### src/rtl/bluejay_data_if.sv
// ----------------------------------------------------------------------------
// bluejay_data_if
//   Bundle of the line-FIFO read port and the Bluejay display output port.
//
//   start_clocking_frame_data : level request to clock out one frame
//   fifo_data_out             : FIFO read data, valid one cycle after a strobe
//   line_of_data_available    : FIFO holds at least one complete line
//   fifo_empty                : FIFO empty flag
//   get_next_word             : FIFO read strobe, one word per high cycle
//   data_o                    : pixel word to the display
//   sync                      : one-cycle line-start pulse
//   valid                     : data_o carries a new word this cycle
//
//   master : the bluejay_data block (consumes FIFO, drives display)
//   slave  : the environment (FIFO + display side)
// ----------------------------------------------------------------------------
interface bluejay_data_if;
    logic        start_clocking_frame_data;
    logic [31:0] fifo_data_out;
    logic        line_of_data_available;
    logic        fifo_empty;
    logic        get_next_word;
    logic [31:0] data_o;
    logic        sync;
    logic        valid;

    modport master (
        input  start_clocking_frame_data,
        input  fifo_data_out,
        input  line_of_data_available,
        input  fifo_empty,
        output get_next_word,
        output data_o,
        output sync,
        output valid
    );

    modport slave (
        output start_clocking_frame_data,
        output fifo_data_out,
        output line_of_data_available,
        output fifo_empty,
        input  get_next_word,
        input  data_o,
        input  sync,
        input  valid
    );
endinterface

### src/rtl/bluejay_data.sv
// ----------------------------------------------------------------------------
// bluejay_data
//   Reads display lines out of a line FIFO and clocks them to the Bluejay
//   display. Each line is announced by a one-cycle sync pulse, followed by
//   WORDS_PER_LINE FIFO reads and GAP_CYCLES idle cycles. A frame is
//   LINES_PER_FRAME lines; a new frame starts only when the start level is
//   seen in IDLE.
//
//   Ports:
//     fpga_clk : clock, all state on its rising edge
//     reset_n  : asynchronous active-low reset
//     bus      : bluejay_data_if.master (FIFO read port + display output)
//
//   Parameters:
//     WORDS_PER_LINE  : 32-bit words per display line
//     LINES_PER_FRAME : lines per frame
//     GAP_CYCLES      : idle cycles after each line's last FIFO read
// ----------------------------------------------------------------------------
module bluejay_data #(
    parameter int unsigned WORDS_PER_LINE  = 40,
    parameter int unsigned LINES_PER_FRAME = 1024,
    parameter int unsigned GAP_CYCLES      = 4
) (
    input  logic            fpga_clk,
    input  logic            reset_n,
    bluejay_data_if.master  bus
);

    localparam int unsigned WW = $clog2(WORDS_PER_LINE) + 1;
    localparam int unsigned LW = $clog2(LINES_PER_FRAME) + 1;
    localparam int unsigned GW = $clog2(GAP_CYCLES) + 1;

    localparam logic [WW-1:0] WORD_MAX = WW'(WORDS_PER_LINE);
    localparam logic [LW-1:0] LINE_MAX = LW'(LINES_PER_FRAME);
    localparam logic [GW-1:0] GAP_MAX  = GW'(GAP_CYCLES);

    typedef enum logic [2:0] {
        IDLE,
        WAIT_LINE,
        SYNC,
        READ,
        GAP
    } state_t;

    state_t        state_q, state_d;
    logic [WW-1:0] word_cnt_q, word_cnt_d;
    logic [LW-1:0] line_cnt_q, line_cnt_d;
    logic [GW-1:0] gap_cnt_q, gap_cnt_d;

    logic          rd;
    logic          rd_d1;
    logic [31:0]   data_q;
    logic          valid_q;

    // ------------------------------------------------------------------------
    // Next-state, counter updates and combinational outputs
    // ------------------------------------------------------------------------
    always_comb begin
        state_d    = state_q;
        word_cnt_d = word_cnt_q;
        line_cnt_d = line_cnt_q;
        gap_cnt_d  = gap_cnt_q;

        // The SYNC cycle already reads word 0; an empty FIFO stalls the read
        // without leaving the line.
        rd = ((state_q == SYNC) || (state_q == READ)) &&
             !bus.fifo_empty && (word_cnt_q < WORD_MAX);

        unique case (state_q)
            IDLE: begin
                if (bus.start_clocking_frame_data) begin
                    state_d    = WAIT_LINE;
                    line_cnt_d = '0;
                end
            end

            WAIT_LINE: begin
                if (bus.line_of_data_available && !bus.fifo_empty) begin
                    state_d    = SYNC;
                    word_cnt_d = '0;
                end
            end

            SYNC, READ: begin
                state_d = READ;
                if (rd) begin
                    word_cnt_d = word_cnt_q + WW'(1);
                    if (word_cnt_q + WW'(1) == WORD_MAX) begin
                        state_d   = GAP;
                        gap_cnt_d = '0;
                    end
                end
            end

            GAP: begin
                // A GAP_CYCLES of zero still spends one cycle here.
                if (gap_cnt_q + GW'(1) >= GAP_MAX) begin
                    gap_cnt_d  = '0;
                    line_cnt_d = line_cnt_q + LW'(1);
                    if (line_cnt_q + LW'(1) == LINE_MAX)
                        state_d = IDLE;
                    else
                        state_d = WAIT_LINE;
                end else begin
                    gap_cnt_d = gap_cnt_q + GW'(1);
                end
            end

            default: begin
                state_d = IDLE;
            end
        endcase
    end

    // ------------------------------------------------------------------------
    // State and counter registers
    // ------------------------------------------------------------------------
    always_ff @(posedge fpga_clk or negedge reset_n) begin
        if (!reset_n) begin
            state_q    <= IDLE;
            word_cnt_q <= '0;
            line_cnt_q <= '0;
            gap_cnt_q  <= '0;
        end else begin
            state_q    <= state_d;
            word_cnt_q <= word_cnt_d;
            line_cnt_q <= line_cnt_d;
            gap_cnt_q  <= gap_cnt_d;
        end
    end

    // ------------------------------------------------------------------------
    // Output pipeline: strobe in cycle N, FIFO data present in N+1 and
    // captured at its end, so data_o/valid appear in N+2. data_o holds its
    // last word whenever nothing new arrives.
    // ------------------------------------------------------------------------
    always_ff @(posedge fpga_clk or negedge reset_n) begin
        if (!reset_n) begin
            rd_d1   <= 1'b0;
            valid_q <= 1'b0;
            data_q  <= '0;
        end else begin
            rd_d1   <= rd;
            valid_q <= rd_d1;
            if (rd_d1)
                data_q <= bus.fifo_data_out;
        end
    end

    assign bus.get_next_word = rd;
    assign bus.sync          = (state_q == SYNC);
    assign bus.data_o        = data_q;
    assign bus.valid         = valid_q;

endmodule

### src/flat_wrapper.sv
// flat-port wrapper written by rule: the top's interface ports become plain ports
module bluejay_data_flat 
#(
    parameter int unsigned WORDS_PER_LINE  = 40,
    parameter int unsigned LINES_PER_FRAME = 1024,
    parameter int unsigned GAP_CYCLES      = 4
)
  (fpga_clk, reset_n, bus_start_clocking_frame_data, bus_fifo_data_out, bus_line_of_data_available, bus_fifo_empty, bus_get_next_word, bus_data_o, bus_sync, bus_valid);
  bluejay_data_if bus_i ();
  input  logic fpga_clk;
  input  logic reset_n;
  input wire logic [$bits(bus_i.start_clocking_frame_data)-1:0] bus_start_clocking_frame_data;
  input wire logic [$bits(bus_i.fifo_data_out)-1:0] bus_fifo_data_out;
  input wire logic [$bits(bus_i.line_of_data_available)-1:0] bus_line_of_data_available;
  input wire logic [$bits(bus_i.fifo_empty)-1:0] bus_fifo_empty;
  output wire logic [$bits(bus_i.get_next_word)-1:0] bus_get_next_word;
  output wire logic [$bits(bus_i.data_o)-1:0] bus_data_o;
  output wire logic [$bits(bus_i.sync)-1:0] bus_sync;
  output wire logic [$bits(bus_i.valid)-1:0] bus_valid;
  assign bus_i.start_clocking_frame_data = bus_start_clocking_frame_data;
  assign bus_i.fifo_data_out = bus_fifo_data_out;
  assign bus_i.line_of_data_available = bus_line_of_data_available;
  assign bus_i.fifo_empty = bus_fifo_empty;
  assign bus_get_next_word = bus_i.get_next_word;
  assign bus_data_o = bus_i.data_o;
  assign bus_sync = bus_i.sync;
  assign bus_valid = bus_i.valid;
  bluejay_data #(.WORDS_PER_LINE(WORDS_PER_LINE), .LINES_PER_FRAME(LINES_PER_FRAME), .GAP_CYCLES(GAP_CYCLES)) u_core (.fpga_clk(fpga_clk), .reset_n(reset_n), .bus(bus_i));
endmodule
### config.mk
export PLATFORM = asap7
export DESIGN_NAME = bluejay_data_flat
export DESIGN_NICKNAME = d
export VERILOG_FILES = /design/src/rtl/bluejay_data_if.sv /design/src/rtl/bluejay_data.sv /design/src/flat_wrapper.sv
export SDC_FILE = /design/constraint.sdc
export NUM_CORES = 1
export LEC_CHECK = 0
export ABC_AREA = 1
export BUFFER_PORTS_ARGS = -buffer_cell BUFx4_ASAP7_75t_R
export CAP_MARGIN = 20
export CORE_MARGIN = 1
export CORE_UTILIZATION = 50
export CORNER = BC
export DETAILED_ROUTE_END_ITERATION = 16
export PLACE_DENSITY = 0.82
export SETUP_SLACK_MARGIN = 10.0
export SYNTH_ARGS = -nofsm -noshare
export SYNTH_HDL_FRONTEND = slang
export SYNTH_SLANG_ARGS = --single-unit
### constraint.sdc
# times in ps, capacitances in fF
create_clock -name fpga_clk -period 178 [get_ports fpga_clk]
set_input_delay 8.9 -clock fpga_clk [delete_from_list [all_inputs] [get_ports fpga_clk]]
set_output_delay 8.9 -clock fpga_clk [all_outputs]
set_load 3 [all_outputs]
==> reports/metrics.csv, run 1 <==
metric;value;unit
outcome;finished, violations left;
violated checks;negative setup slack;
Cell variety after synth;26;
wire length per cell;1.49;um
Core ar.;81.3;um2
largest net degree at the start of global routing;58;
dpl cells;499;
Rows;33;
syn avg cell area;0.140;um2
Setup violations, final;3;
CTS tree;built;
Buf/Inv on CP;2;
nets@finish;558;
grt total ovfl;0;
Die ar.;125;um2
Horiz. Die Dim;11.2;um
fmax;5570;MHz
WP data arrival;210;ps
Mapped Area;42.0;um2
CP Class;reg -> reg;
vias in the first global route;3208;
CP Max Fanout;10;
Most used DFF post-synth;DFFASRHQNx1;
CP endpoint;u_core.line_cnt_q[8];
CP startpoint;u_core.state_q[1];
CTS Sinks;57;
post-synthesis cell count;299;
Initial DRT Pass Iterations;4;
Most common cell on crit path;NOR2x1;
peak per-stage delay on the critical path;49;ps
GPL Wtd Cong;0.507;
final worst-path cycle share;1.01;
Reg-to-Reg End;u_core.line_cnt_q[8];
Num CTS Buffers;9;
Core Util, Final;0.777;
later-pin clock latency in the skew report;44;ps
post-route ant nets;0;
Critical R2R Launch;u_core.state_q[1];
Power Dens Cells;12700;nW/um2
first-pass GRT wire length;1450;um
GRT Total Usage;0.0893;
HPWL after DPL;572;um
crit path time final;179;ps
clk slew on worst S/H paths;25;ps
Crit path max-delay family;flip-flops;
pre-CTS setup slack;5.13;ps
cells along the critical path;BUFx3 > NAND2x2 > NOR2x1 > AOI22x1 > NAND2x1 > BUFx6f > OA21x2 > NOR2x1;
fraction of layout cells with a size suffix above 1;0.422;
Area growth syn-to-layout;50.6;%
Buffers on Ports;71;
drt first-iter violations;131;
Seq cells post-synth;57;
worst setup margin;-1.50;ps
most common cell in the synthesized netlist;DFFASRHQNx1;
dominant cell type by area after synthesis;DFFASRHQNx1;
Non-Filler Instances;592;
Max Slew Vio Count;0;
H-tree levels;3;
Max Cap Viol;0;
relative slew slack;0.353;
LEAKAGE;38.0;nW
RSZ-0062 raised after global routing;yes;
register area share after synthesis;0.515;
Yosys warning count;1;
io pins;72;
WHS Path Cells;4;
Setup Skew;3.36;ps
WP data required;208;ps
vias per cell;5.64;
clock buffer depth;2;
largest cells by area after synthesis;DFFASRHQNx1 (51%), NOR2x1 (11%), AO21x1 (8.8%);
routed wire length;880;um
Max IR drop VDD;4.28;mV
Initial Util;0.516;
Worst Tran Pin Value;207;ps
vias;3339;
post-synth top area share;0.515;
Clock Tree Root;BUFx2;
antenna cell count;0;
instance count on the critical path;8;
Commonest cells post-synth;DFFASRHQNx1 (57), INVx1 (55), NOR2x1 (53), AO21x1 (42), NAND2x1 (17);
WHS;2.76;ps
crit start category;register;
min-delay src;bus_fifo_data_out[24];
Critical Path Slowest Stage Cell;DFFASRHQNx1;
endpoints failing hold;0;
r2r worst-path depth;8;
type of the worst min-delay path;in -> reg;
R2R setup slack;-1;ps
Crit. End Element;register;
drt drc;0;
setup TNS;-2.95;ps
async set-reset flop share out of synthesis;1.00;
die height;11.2;um
## how the worst min path moves through the flow
| stage | slack (ps) | to |
|---|---|---|
| final | 3 | u_core.bus.data_o[24] |
| after CTS | 2 | u_core.bus.data_o[22] |
| after floorplan | -8 | u_core.bus.data_o[0] |
| after detailed placement | 29 | u_core.bus.data_o[22] |
| after global routing | 0.01 | u_core.bus.data_o[27] |
| after global placement | 28 | u_core.bus.data_o[22] |
## worst register-to-register path, stage by stage, from the launching register on
cell and delay [ps]:
DFFASRHQNx1 49, BUFx3 20, NAND2x2 14, NOR2x1 14, AOI22x1 16, NAND2x1 11, BUFx6f 18, OA21x2 19
NOR2x1 7
## timing repair
action,CTS,global route
setup buffers,5,4
gates resized for setup,4,16
hold endpoints to repair,94,0
pin swaps,3,9
hold buffers,68,0
endpoints found under the setup margin,21,23
## registers in the layout (all words and copies together), names as in the netlist
register / count
u_core.bus.data_o: 32
u_core.line_cnt_q: 11
u_core.word_cnt_q: 7
u_core.state_q: 3
u_core.gap_cnt_q: 2
u_core.bus.valid: 1
u_core.rd_d1: 1
## cells by family (layout without fill, tap and decap cells)
kind of cell    Yosys count  count (layout)  share of synthesized area
buf+inv                  71             242                     0.0861
xor+xnor                  3               3                     0.0115
compound gates           74              74                      0.177
flops                    57              57                      0.515
other cells               1              57                    0.00104
simple gates             93              93                      0.210
## cell usage in the layout (no fill, tap or decap), types with 4 or more instances in the layout
cell         count
AOI21x1         10
DFFASRHQNx1     57
BUFx6f           7
NOR2x2           5
NAND2x1         13
NOR2x1          51
INVx1           52
BUFx2           78
BUFx3           20
AND2x2           4
OA21x2           6
OAI21x1         11
INVx2            6
BUFx12           4
TIEHIx1         57
NAND2x2          7
BUFx4           69
AO21x1          41
## area by class of cell
cell class                      instances  area [um2]
Clock buffer                           14        1.66
Clock inverter                          2       0.175
Fill cell                             372        18.1
Inverter                               59        2.71
Multi-Input combinational cell        170        17.5
Sequential cell                        57        21.6
Tap cell                               66        1.92
Tie cell                               57        2.49
Timing Repair Buffer                  167        15.1
## report_power, final
part | internal (mW) | switching [mW]
registers | 0.300 | 0
clock network | 0.232 | 0.185
logic | 0.0491 | 0.0358
## stage by stage
stage	cell area (um2)	power, mW
2_1_floorplan	44.6	0.322
3_3_place_gp	54.7	0.360
3_5_place_dp	54.7	0.360
4_1_cts	62.2	0.803
5_1_grt	63.2	0.824
6_report	63.2	0.801
## routing by layer
layer,wire (um),up-vias,track usage
M1,-,1306,-
M2,315,1822,0.193
M3,465,173,0.188
M4,69,38,0.0256
M5,29,0,0.0290
M6,0,0,0
M7,0,-,0
(Power assumes the default switching activity.)
==> inputs of run 2 (changes only) <==
--- a/config.mk
+++ b/config.mk
@@ -12,8 +12,9 @@
 export CORE_UTILIZATION = 50
 export CORNER = BC
 export DETAILED_ROUTE_END_ITERATION = 16
-export PLACE_DENSITY = 0.82
+export PLACE_DENSITY = 0.78
 export SETUP_SLACK_MARGIN = 10.0
+export SKIP_CTS_REPAIR_TIMING = 1
 export SYNTH_ARGS = -nofsm -noshare
 export SYNTH_HDL_FRONTEND = slang
 export SYNTH_SLANG_ARGS = --single-unit
==> run 2 against run 1 <==
The run still ends with negative setup slack unresolved. Critical path depth unchanged. Clock skew barely moved. Power is 4.9% lower. Combinational power up 1%. First-iteration DRC count is 26% lower. Utilization fell by 0.23 points. Worst hold slack gained 1.1 ps. Die area unchanged. Clock power shrank 9.6%. Routed wire length is 0.45% higher. Final area is 0.30% lower. Maximum frequency shrank 2.6%. Critical path type unchanged. Largest cell class unchanged. Largest power group unchanged.
==> reports/metrics.csv, run 2 (synthesized netlist as in run 1, its figures left out) <==
metric;value;unit;change
outcome;finished, violations left;;unchanged
violated checks;negative setup slack;;unchanged
Crit path max-delay family;flip-flops;;unchanged
crit path time final;184;ps;was 179 ps
WP data required;209;ps;was 208 ps
Buf/Inv on CP;2;;unchanged
Clock Tree Root;BUFx2;;unchanged
H-tree levels;3;;unchanged
CP startpoint;u_core.state_q[1];;unchanged
WHS;3.84;ps;was 2.76 ps
GPL Wtd Cong;0.502;;was 0.507
Critical R2R Launch;u_core.state_q[1];;unchanged
Num CTS Buffers;9;;unchanged
Logic pwr share;0.113;;was 0.106
nets@finish;564;;was 558
clock buffer depth;2;;unchanged
Worst Tran Pin Value;85.0;ps;was 207 ps
Core Util, Final;0.775;;was 0.777
most common cell after layout, fill and taps aside;BUFx2;;unchanged
Max Slew Vio Count;0;;unchanged
largest net degree at the start of global routing;58;;unchanged
first-pass GRT wire length;1260;um;was 1450 um
Core ar.;81.3;um2;unchanged
internal power;552;uW;was 581 uW
LEAKAGE;37.5;nW;was 38.0 nW
wire length per cell;1.48;um;was 1.49 um
CTS Sinks;57;;unchanged
post-layout instance area;63.0;um2;was 63.2 um2
die height;11.2;um;unchanged
pre-CTS setup slack;2.71;ps;was 5.13 ps
vias in the first global route;2814;;was 3208
most frequent cells in the layout;BUFx2 (84), BUFx4 (70), DFFASRHQNx1 (57), TIEHIx1 (57), INVx1 (52);;was BUFx2 (78), BUFx4 (69), DFFASRHQNx1 (57), TIEHIx1 (57), INVx1 (52)
Rows;33;;unchanged
Initial DRT Pass Iterations;3;;was 4
sequential share of power;0.393;;was 0.374
final worst-path cycle share;1.04;;was 1.01
drt first-iter violations;97;;was 131
crit start category;register;;unchanged
CP Class;reg -> reg;;unchanged
CTS tree;built;;unchanged
setup TNS;-20.8;ps;was -2.95 ps
later-pin clock latency in the skew report;44;ps;about the same
WP data arrival;215;ps;was 210 ps
Critical Path Slowest Stage Cell;DFFASRHQNx1;;unchanged
Die ar.;125;um2;unchanged
Crit. End Element;register;;unchanged
Power Dens Cells;12100;nW/um2;was 12700 nW/um2
worst setup margin;-6.26;ps;was -1.50 ps
Most common cell on crit path;NOR2x1;;unchanged
grt total ovfl;0;;unchanged
relative slew slack;0.734;;was 0.353
vias;3328;;was 3339
Initial Util;0.516;;unchanged
RSZ-0062 raised after global routing;yes;;unchanged
Sw Ratio;0.275;;about the same
fraction of layout cells with a size suffix above 1;0.427;;was 0.422
routed wire length;884;um;was 880 um
Largest register FFs;32;;unchanged
min-delay src;bus_fifo_data_out[10];;was bus_fifo_data_out[24]
Area growth syn-to-layout;50.1;%;was 50.6%
fmax;5430;MHz;was 5570 MHz
Buffers on Ports;71;;unchanged
dpl cells;499;;unchanged
post-route ant nets;0;;unchanged
HPWL after DPL;581;um;was 572 um
Setup violations, final;6;;was 3
clk slew on worst S/H paths;22;ps;was 25 ps
drt drc;0;;unchanged
Horiz. Die Dim;11.2;um;unchanged
Non-Filler Instances;597;;was 592
Max Cap Viol;0;;unchanged
CP Max Fanout;5;;was 10
Setup Skew;3.39;ps;was 3.36 ps
switching power;210;uW;was 221 uW
io pins;72;;unchanged
antenna cell count;0;;unchanged
type of the worst min-delay path;in -> reg;;unchanged
GRT Total Usage;0.0782;;was 0.0893
clock group share of total power;0.494;;was 0.520
Post-DP Area;54.7;um2;unchanged
Max IR drop VDD;4.31;mV;was 4.28 mV
endpoints failing hold;0;;unchanged
Pwr Total;762;uW;was 801 uW
cells along the critical path;BUFx3 > NAND2x2 > NOR2x1 > AOI22x1 > NAND2x1 > BUFx6f > OA21x2 > NOR2x1;;unchanged
peak per-stage delay on the critical path;51;ps;was 49 ps
vias per cell;5.57;;was 5.64
[run 2: layout make-up]
type	instances	area [um2]
tap	66	1.92
fill	402	18.3
tie	57	2.49
clock inverter	1	0.0729
timing repair buffer	173	15.4
inverter	59	2.70
sequential	57	21.6
clock buffer	14	1.55
multi-input combinational	170	17.3
[run 2: worst paths after layout]
path | cells past startpoint | to | slack [ps]
worst max register to register | 8 | u_core.line_cnt_q[3] | -6
max in group asynchronous | 5 | u_core.word_cnt_q[1] | 108
worst min register to register | 1 | u_core.line_cnt_q[10] | 39
worst min-delay path | 4 | u_core.bus.data_o[10] | 4
min in group asynchronous | 4 | u_core.line_cnt_q[4] | 6
worst max-delay path | 8 | u_core.line_cnt_q[3] | -6
[run 2: power by group through the flow]
stage | Sequential, mW | Combinational, mW | Clock (mW)
global route | 0.300 | 0.0905 | 0.393
CTS | 0.300 | 0.0506 | 0.378
finish | 0.300 | 0.0860 | 0.376
global placement | 0.310 | 0.0502 | 0
detailed placement | 0.310 | 0.0504 | 0
floorplan | 0.310 | 0.0120 | 0
[run 2: worst min-delay path: cells and delay by family]
family	cells	cell delay [ps]
compound gates	1	13
buf+inv	3	40
[run 2: per-layer routing]
metal,GRT usage,routed length [um],up-vias
M1,-,-,1317
M2,0.179,314,1781
M3,0.147,449,189
M4,0.0331,87,41
M5,0.0273,32,0
M6,0,0,0
M7,0,0,-
==> inputs of run 3 (changes only) <==
--- a/config.mk
+++ b/config.mk
@@ -8,11 +8,13 @@
 export ABC_AREA = 1
 export BUFFER_PORTS_ARGS = -buffer_cell BUFx4_ASAP7_75t_R
 export CAP_MARGIN = 20
+export CELL_PAD_IN_SITES_DETAIL_PLACEMENT = 1
+export CELL_PAD_IN_SITES_GLOBAL_PLACEMENT = 2
 export CORE_MARGIN = 1
-export CORE_UTILIZATION = 50
+export CORE_UTILIZATION = 32
 export CORNER = BC
 export DETAILED_ROUTE_END_ITERATION = 16
-export PLACE_DENSITY = 0.78
+export PLACE_DENSITY_LB_ADDON = 0.1
 export SETUP_SLACK_MARGIN = 10.0
 export SKIP_CTS_REPAIR_TIMING = 1
 export SYNTH_ARGS = -nofsm -noshare
==> run 3 against run 2 <==
The run still ends with negative setup slack unresolved. Largest power group unchanged. Non-clock buffer count rose by 6. Count of clock-buffer cells in the layout fell by 1. Critical endpoint is now bus_get_next_word. Sequential share of layout area fell by 0.55 points. Utilization fell by 28 points. Largest cell class unchanged.
==> reports/metrics.csv, run 3 (synthesized netlist as in run 1, its figures left out) <==
metric;value;unit;change
outcome;finished, violations left;;unchanged
violated checks;negative setup slack;;unchanged
type of the worst min-delay path;in -> async;;was in -> reg
LEAKAGE;37.7;nW;was 37.5 nW
Core Util, Final;0.496;;was 0.775
later-pin clock latency in the skew report;46;ps;was 44 ps
Horiz. Die Dim;13.5;um;was 11.2 um
Max Cap Viol;0;;unchanged
Setup Skew;2.59;ps;was 3.39 ps
clock buffer depth;2;;unchanged
fraction of layout cells with a size suffix above 1;0.431;;was 0.427
fmax;5330;MHz;was 5430 MHz
Clock Tree Root;BUFx4;;was BUFx2
most common cell after layout, fill and taps aside;BUFx2;;unchanged
vias in the first global route;2965;;was 2814
vias;3313;;was 3328
io pins;72;;unchanged
internal power;606;uW;was 552 uW
RSZ-0062 raised after global routing;yes;;unchanged
endpoints failing hold;0;;unchanged
nets@finish;570;;was 564
WP data arrival;179;ps;was 215 ps
drt drc;0;;unchanged
Buffers on Ports;71;;unchanged
crit start category;register;;unchanged
switching power;228;uW;was 210 uW
Reg-to-Reg End;u_core.word_cnt_q[3];;was u_core.line_cnt_q[3]
Post-DP Area;55.3;um2;was 54.7 um2
drt first-iter violations;50;;was 97
antenna cell count;0;;unchanged
Rows;42;;was 33
first-pass GRT wire length;1380;um;was 1260 um
Num CTS Buffers;9;;unchanged
CTS tree;built;;unchanged
Critical R2R Launch;u_core.state_q[2];;was u_core.state_q[1]
r2r worst-path depth;9;;was 8
post-layout instance area;64.1;um2;was 63.0 um2
Max IR drop VDD;5.70;mV;was 4.31 mV
Die ar.;181;um2;was 125 um2
GPL Wtd Cong;0.509;;was 0.502
WP data required;169;ps;was 209 ps
worst setup margin;-9.54;ps;was -6.26 ps
CP Class;reg -> out;;was reg -> reg
post-route ant nets;0;;unchanged
CP Max Fanout;4;;was 5
die height;13.5;um;was 11.2 um
GRT Total Usage;0.0603;;was 0.0782
final worst-path cycle share;1.05;;was 1.04
Logic pwr share;0.103;;was 0.113
largest net degree at the start of global routing;58;;unchanged
Setup violations, final;10;;was 6
HPWL after DPL;628;um;was 581 um
sequential share of power;0.362;;was 0.393
Initial Util;0.325;;was 0.516
R2R setup slack;-7;ps;was -6 ps
Initial DRT Pass Iterations;2;;was 3
Largest register FFs;32;;unchanged
crit path time final;188;ps;was 184 ps
wire length per cell;1.50;um;was 1.48 um
Core ar.;129;um2;was 81.3 um2
vias per cell;5.33;;was 5.57
clk slew on worst S/H paths;16;ps;was 22 ps
H-tree levels;3;;unchanged
clock group share of total power;0.535;;was 0.494
Worst Tran Pin Value;134;ps;was 85.0 ps
Max Slew Vio Count;0;;unchanged
relative slew slack;0.580;;was 0.734
Sw Ratio;0.273;;was 0.275
Crit. End Element;primary output;;was register
Power Dens Cells;13000;nW/um2;was 12100 nW/um2
most frequent cells in the layout;BUFx2 (81), BUFx4 (78), DFFASRHQNx1 (57), TIEHIx1 (57), INVx1 (52);;was BUFx2 (84), BUFx4 (70), DFFASRHQNx1 (57), TIEHIx1 (57), INVx1 (52)
Area growth syn-to-layout;52.6;%;was 50.1%
CTS Sinks;57;;unchanged
routed wire length;935;um;was 884 um
grt total ovfl;0;;unchanged
==> run 3: changes by cell type in the layout (fill, tap and decap cells not counted), sizes merged <==
cell | previous run | this run
INV | 60 | 62
BUF | 187 | 192
==> run 3: worst max-delay path, stage by stage, from the launching register on <==
cell         delay, ps
DFFASRHQNx1         59
NAND2x2             18
NOR2x1              10
NAND2x1             17
INVx2               12
BUFx6f              15
==> run 3: metal layers <==
metal / share of wire / up-vias / wire length (um) / GRT usage
M7: 0 / - / 0 / 0
M6: 0 / 0 / 0 / 0
M5: 0.051 / 0 / 48 / 0.0339
M4: 0.055 / 45 / 51 / 0.0200
M3: 0.47 / 122 / 440 / 0.105
M2: 0.42 / 1816 / 395 / 0.141
M1: - / 1330 / - / -
==> run 3: worst max path at each step <==
stage          depth (start not counted)         startpoint                   end
5_1_grt                                5  u_core.state_q[2]     bus_get_next_word
6_report                               5  u_core.state_q[2]     bus_get_next_word
2_1_floorplan                          7  u_core.state_q[1]  u_core.line_cnt_q[3]
3_3_place_gp                           9  u_core.state_q[1]  u_core.word_cnt_q[2]
4_1_cts                                5  u_core.state_q[2]     bus_get_next_word
3_5_place_dp                           9  u_core.state_q[1]  u_core.word_cnt_q[2]
==> run 3: layout make-up <==
| type | count | area [um2] |
|---|---|---|
| inverters | 59 | 2.70 |
| multi-input cells | 170 | 17.2 |
| fillers | 920 | 65.1 |
| well taps | 84 | 2.45 |
| flip-flops and latches | 57 | 21.6 |
| clock buffers | 13 | 1.74 |
| clock inverters | 3 | 0.233 |
| repair buffers | 179 | 15.7 |
| tie cells | 57 | 2.49 |
==> run 3: power by group through the flow <==
stage                     clock network (mW)  registers (mW)  logic [mW]
final                                  0.446           0.302      0.0861
after CTS                              0.457           0.302      0.0512
after global placement                     0           0.310      0.0509
after global routing                   0.474           0.301      0.0911
after detailed placement                   0           0.310      0.0510
after floorplan                            0           0.310      0.0120
==> run 3: through the flow <==
step	hold slack, ps	instances	worst slack, ps	TNS (ps)	total power [mW]
floorplan	-8.00	355	2.79	0	0.322
global placement	28.4	519	8.27	0	0.361
detailed placement	28.6	519	4.04	0	0.361
CTS	-22.7	535	-25.1	-25.6	0.810
global route	0.0450	622	-19.4	-177	0.867
finish	3.55	622	-9.54	-44.7	0.834
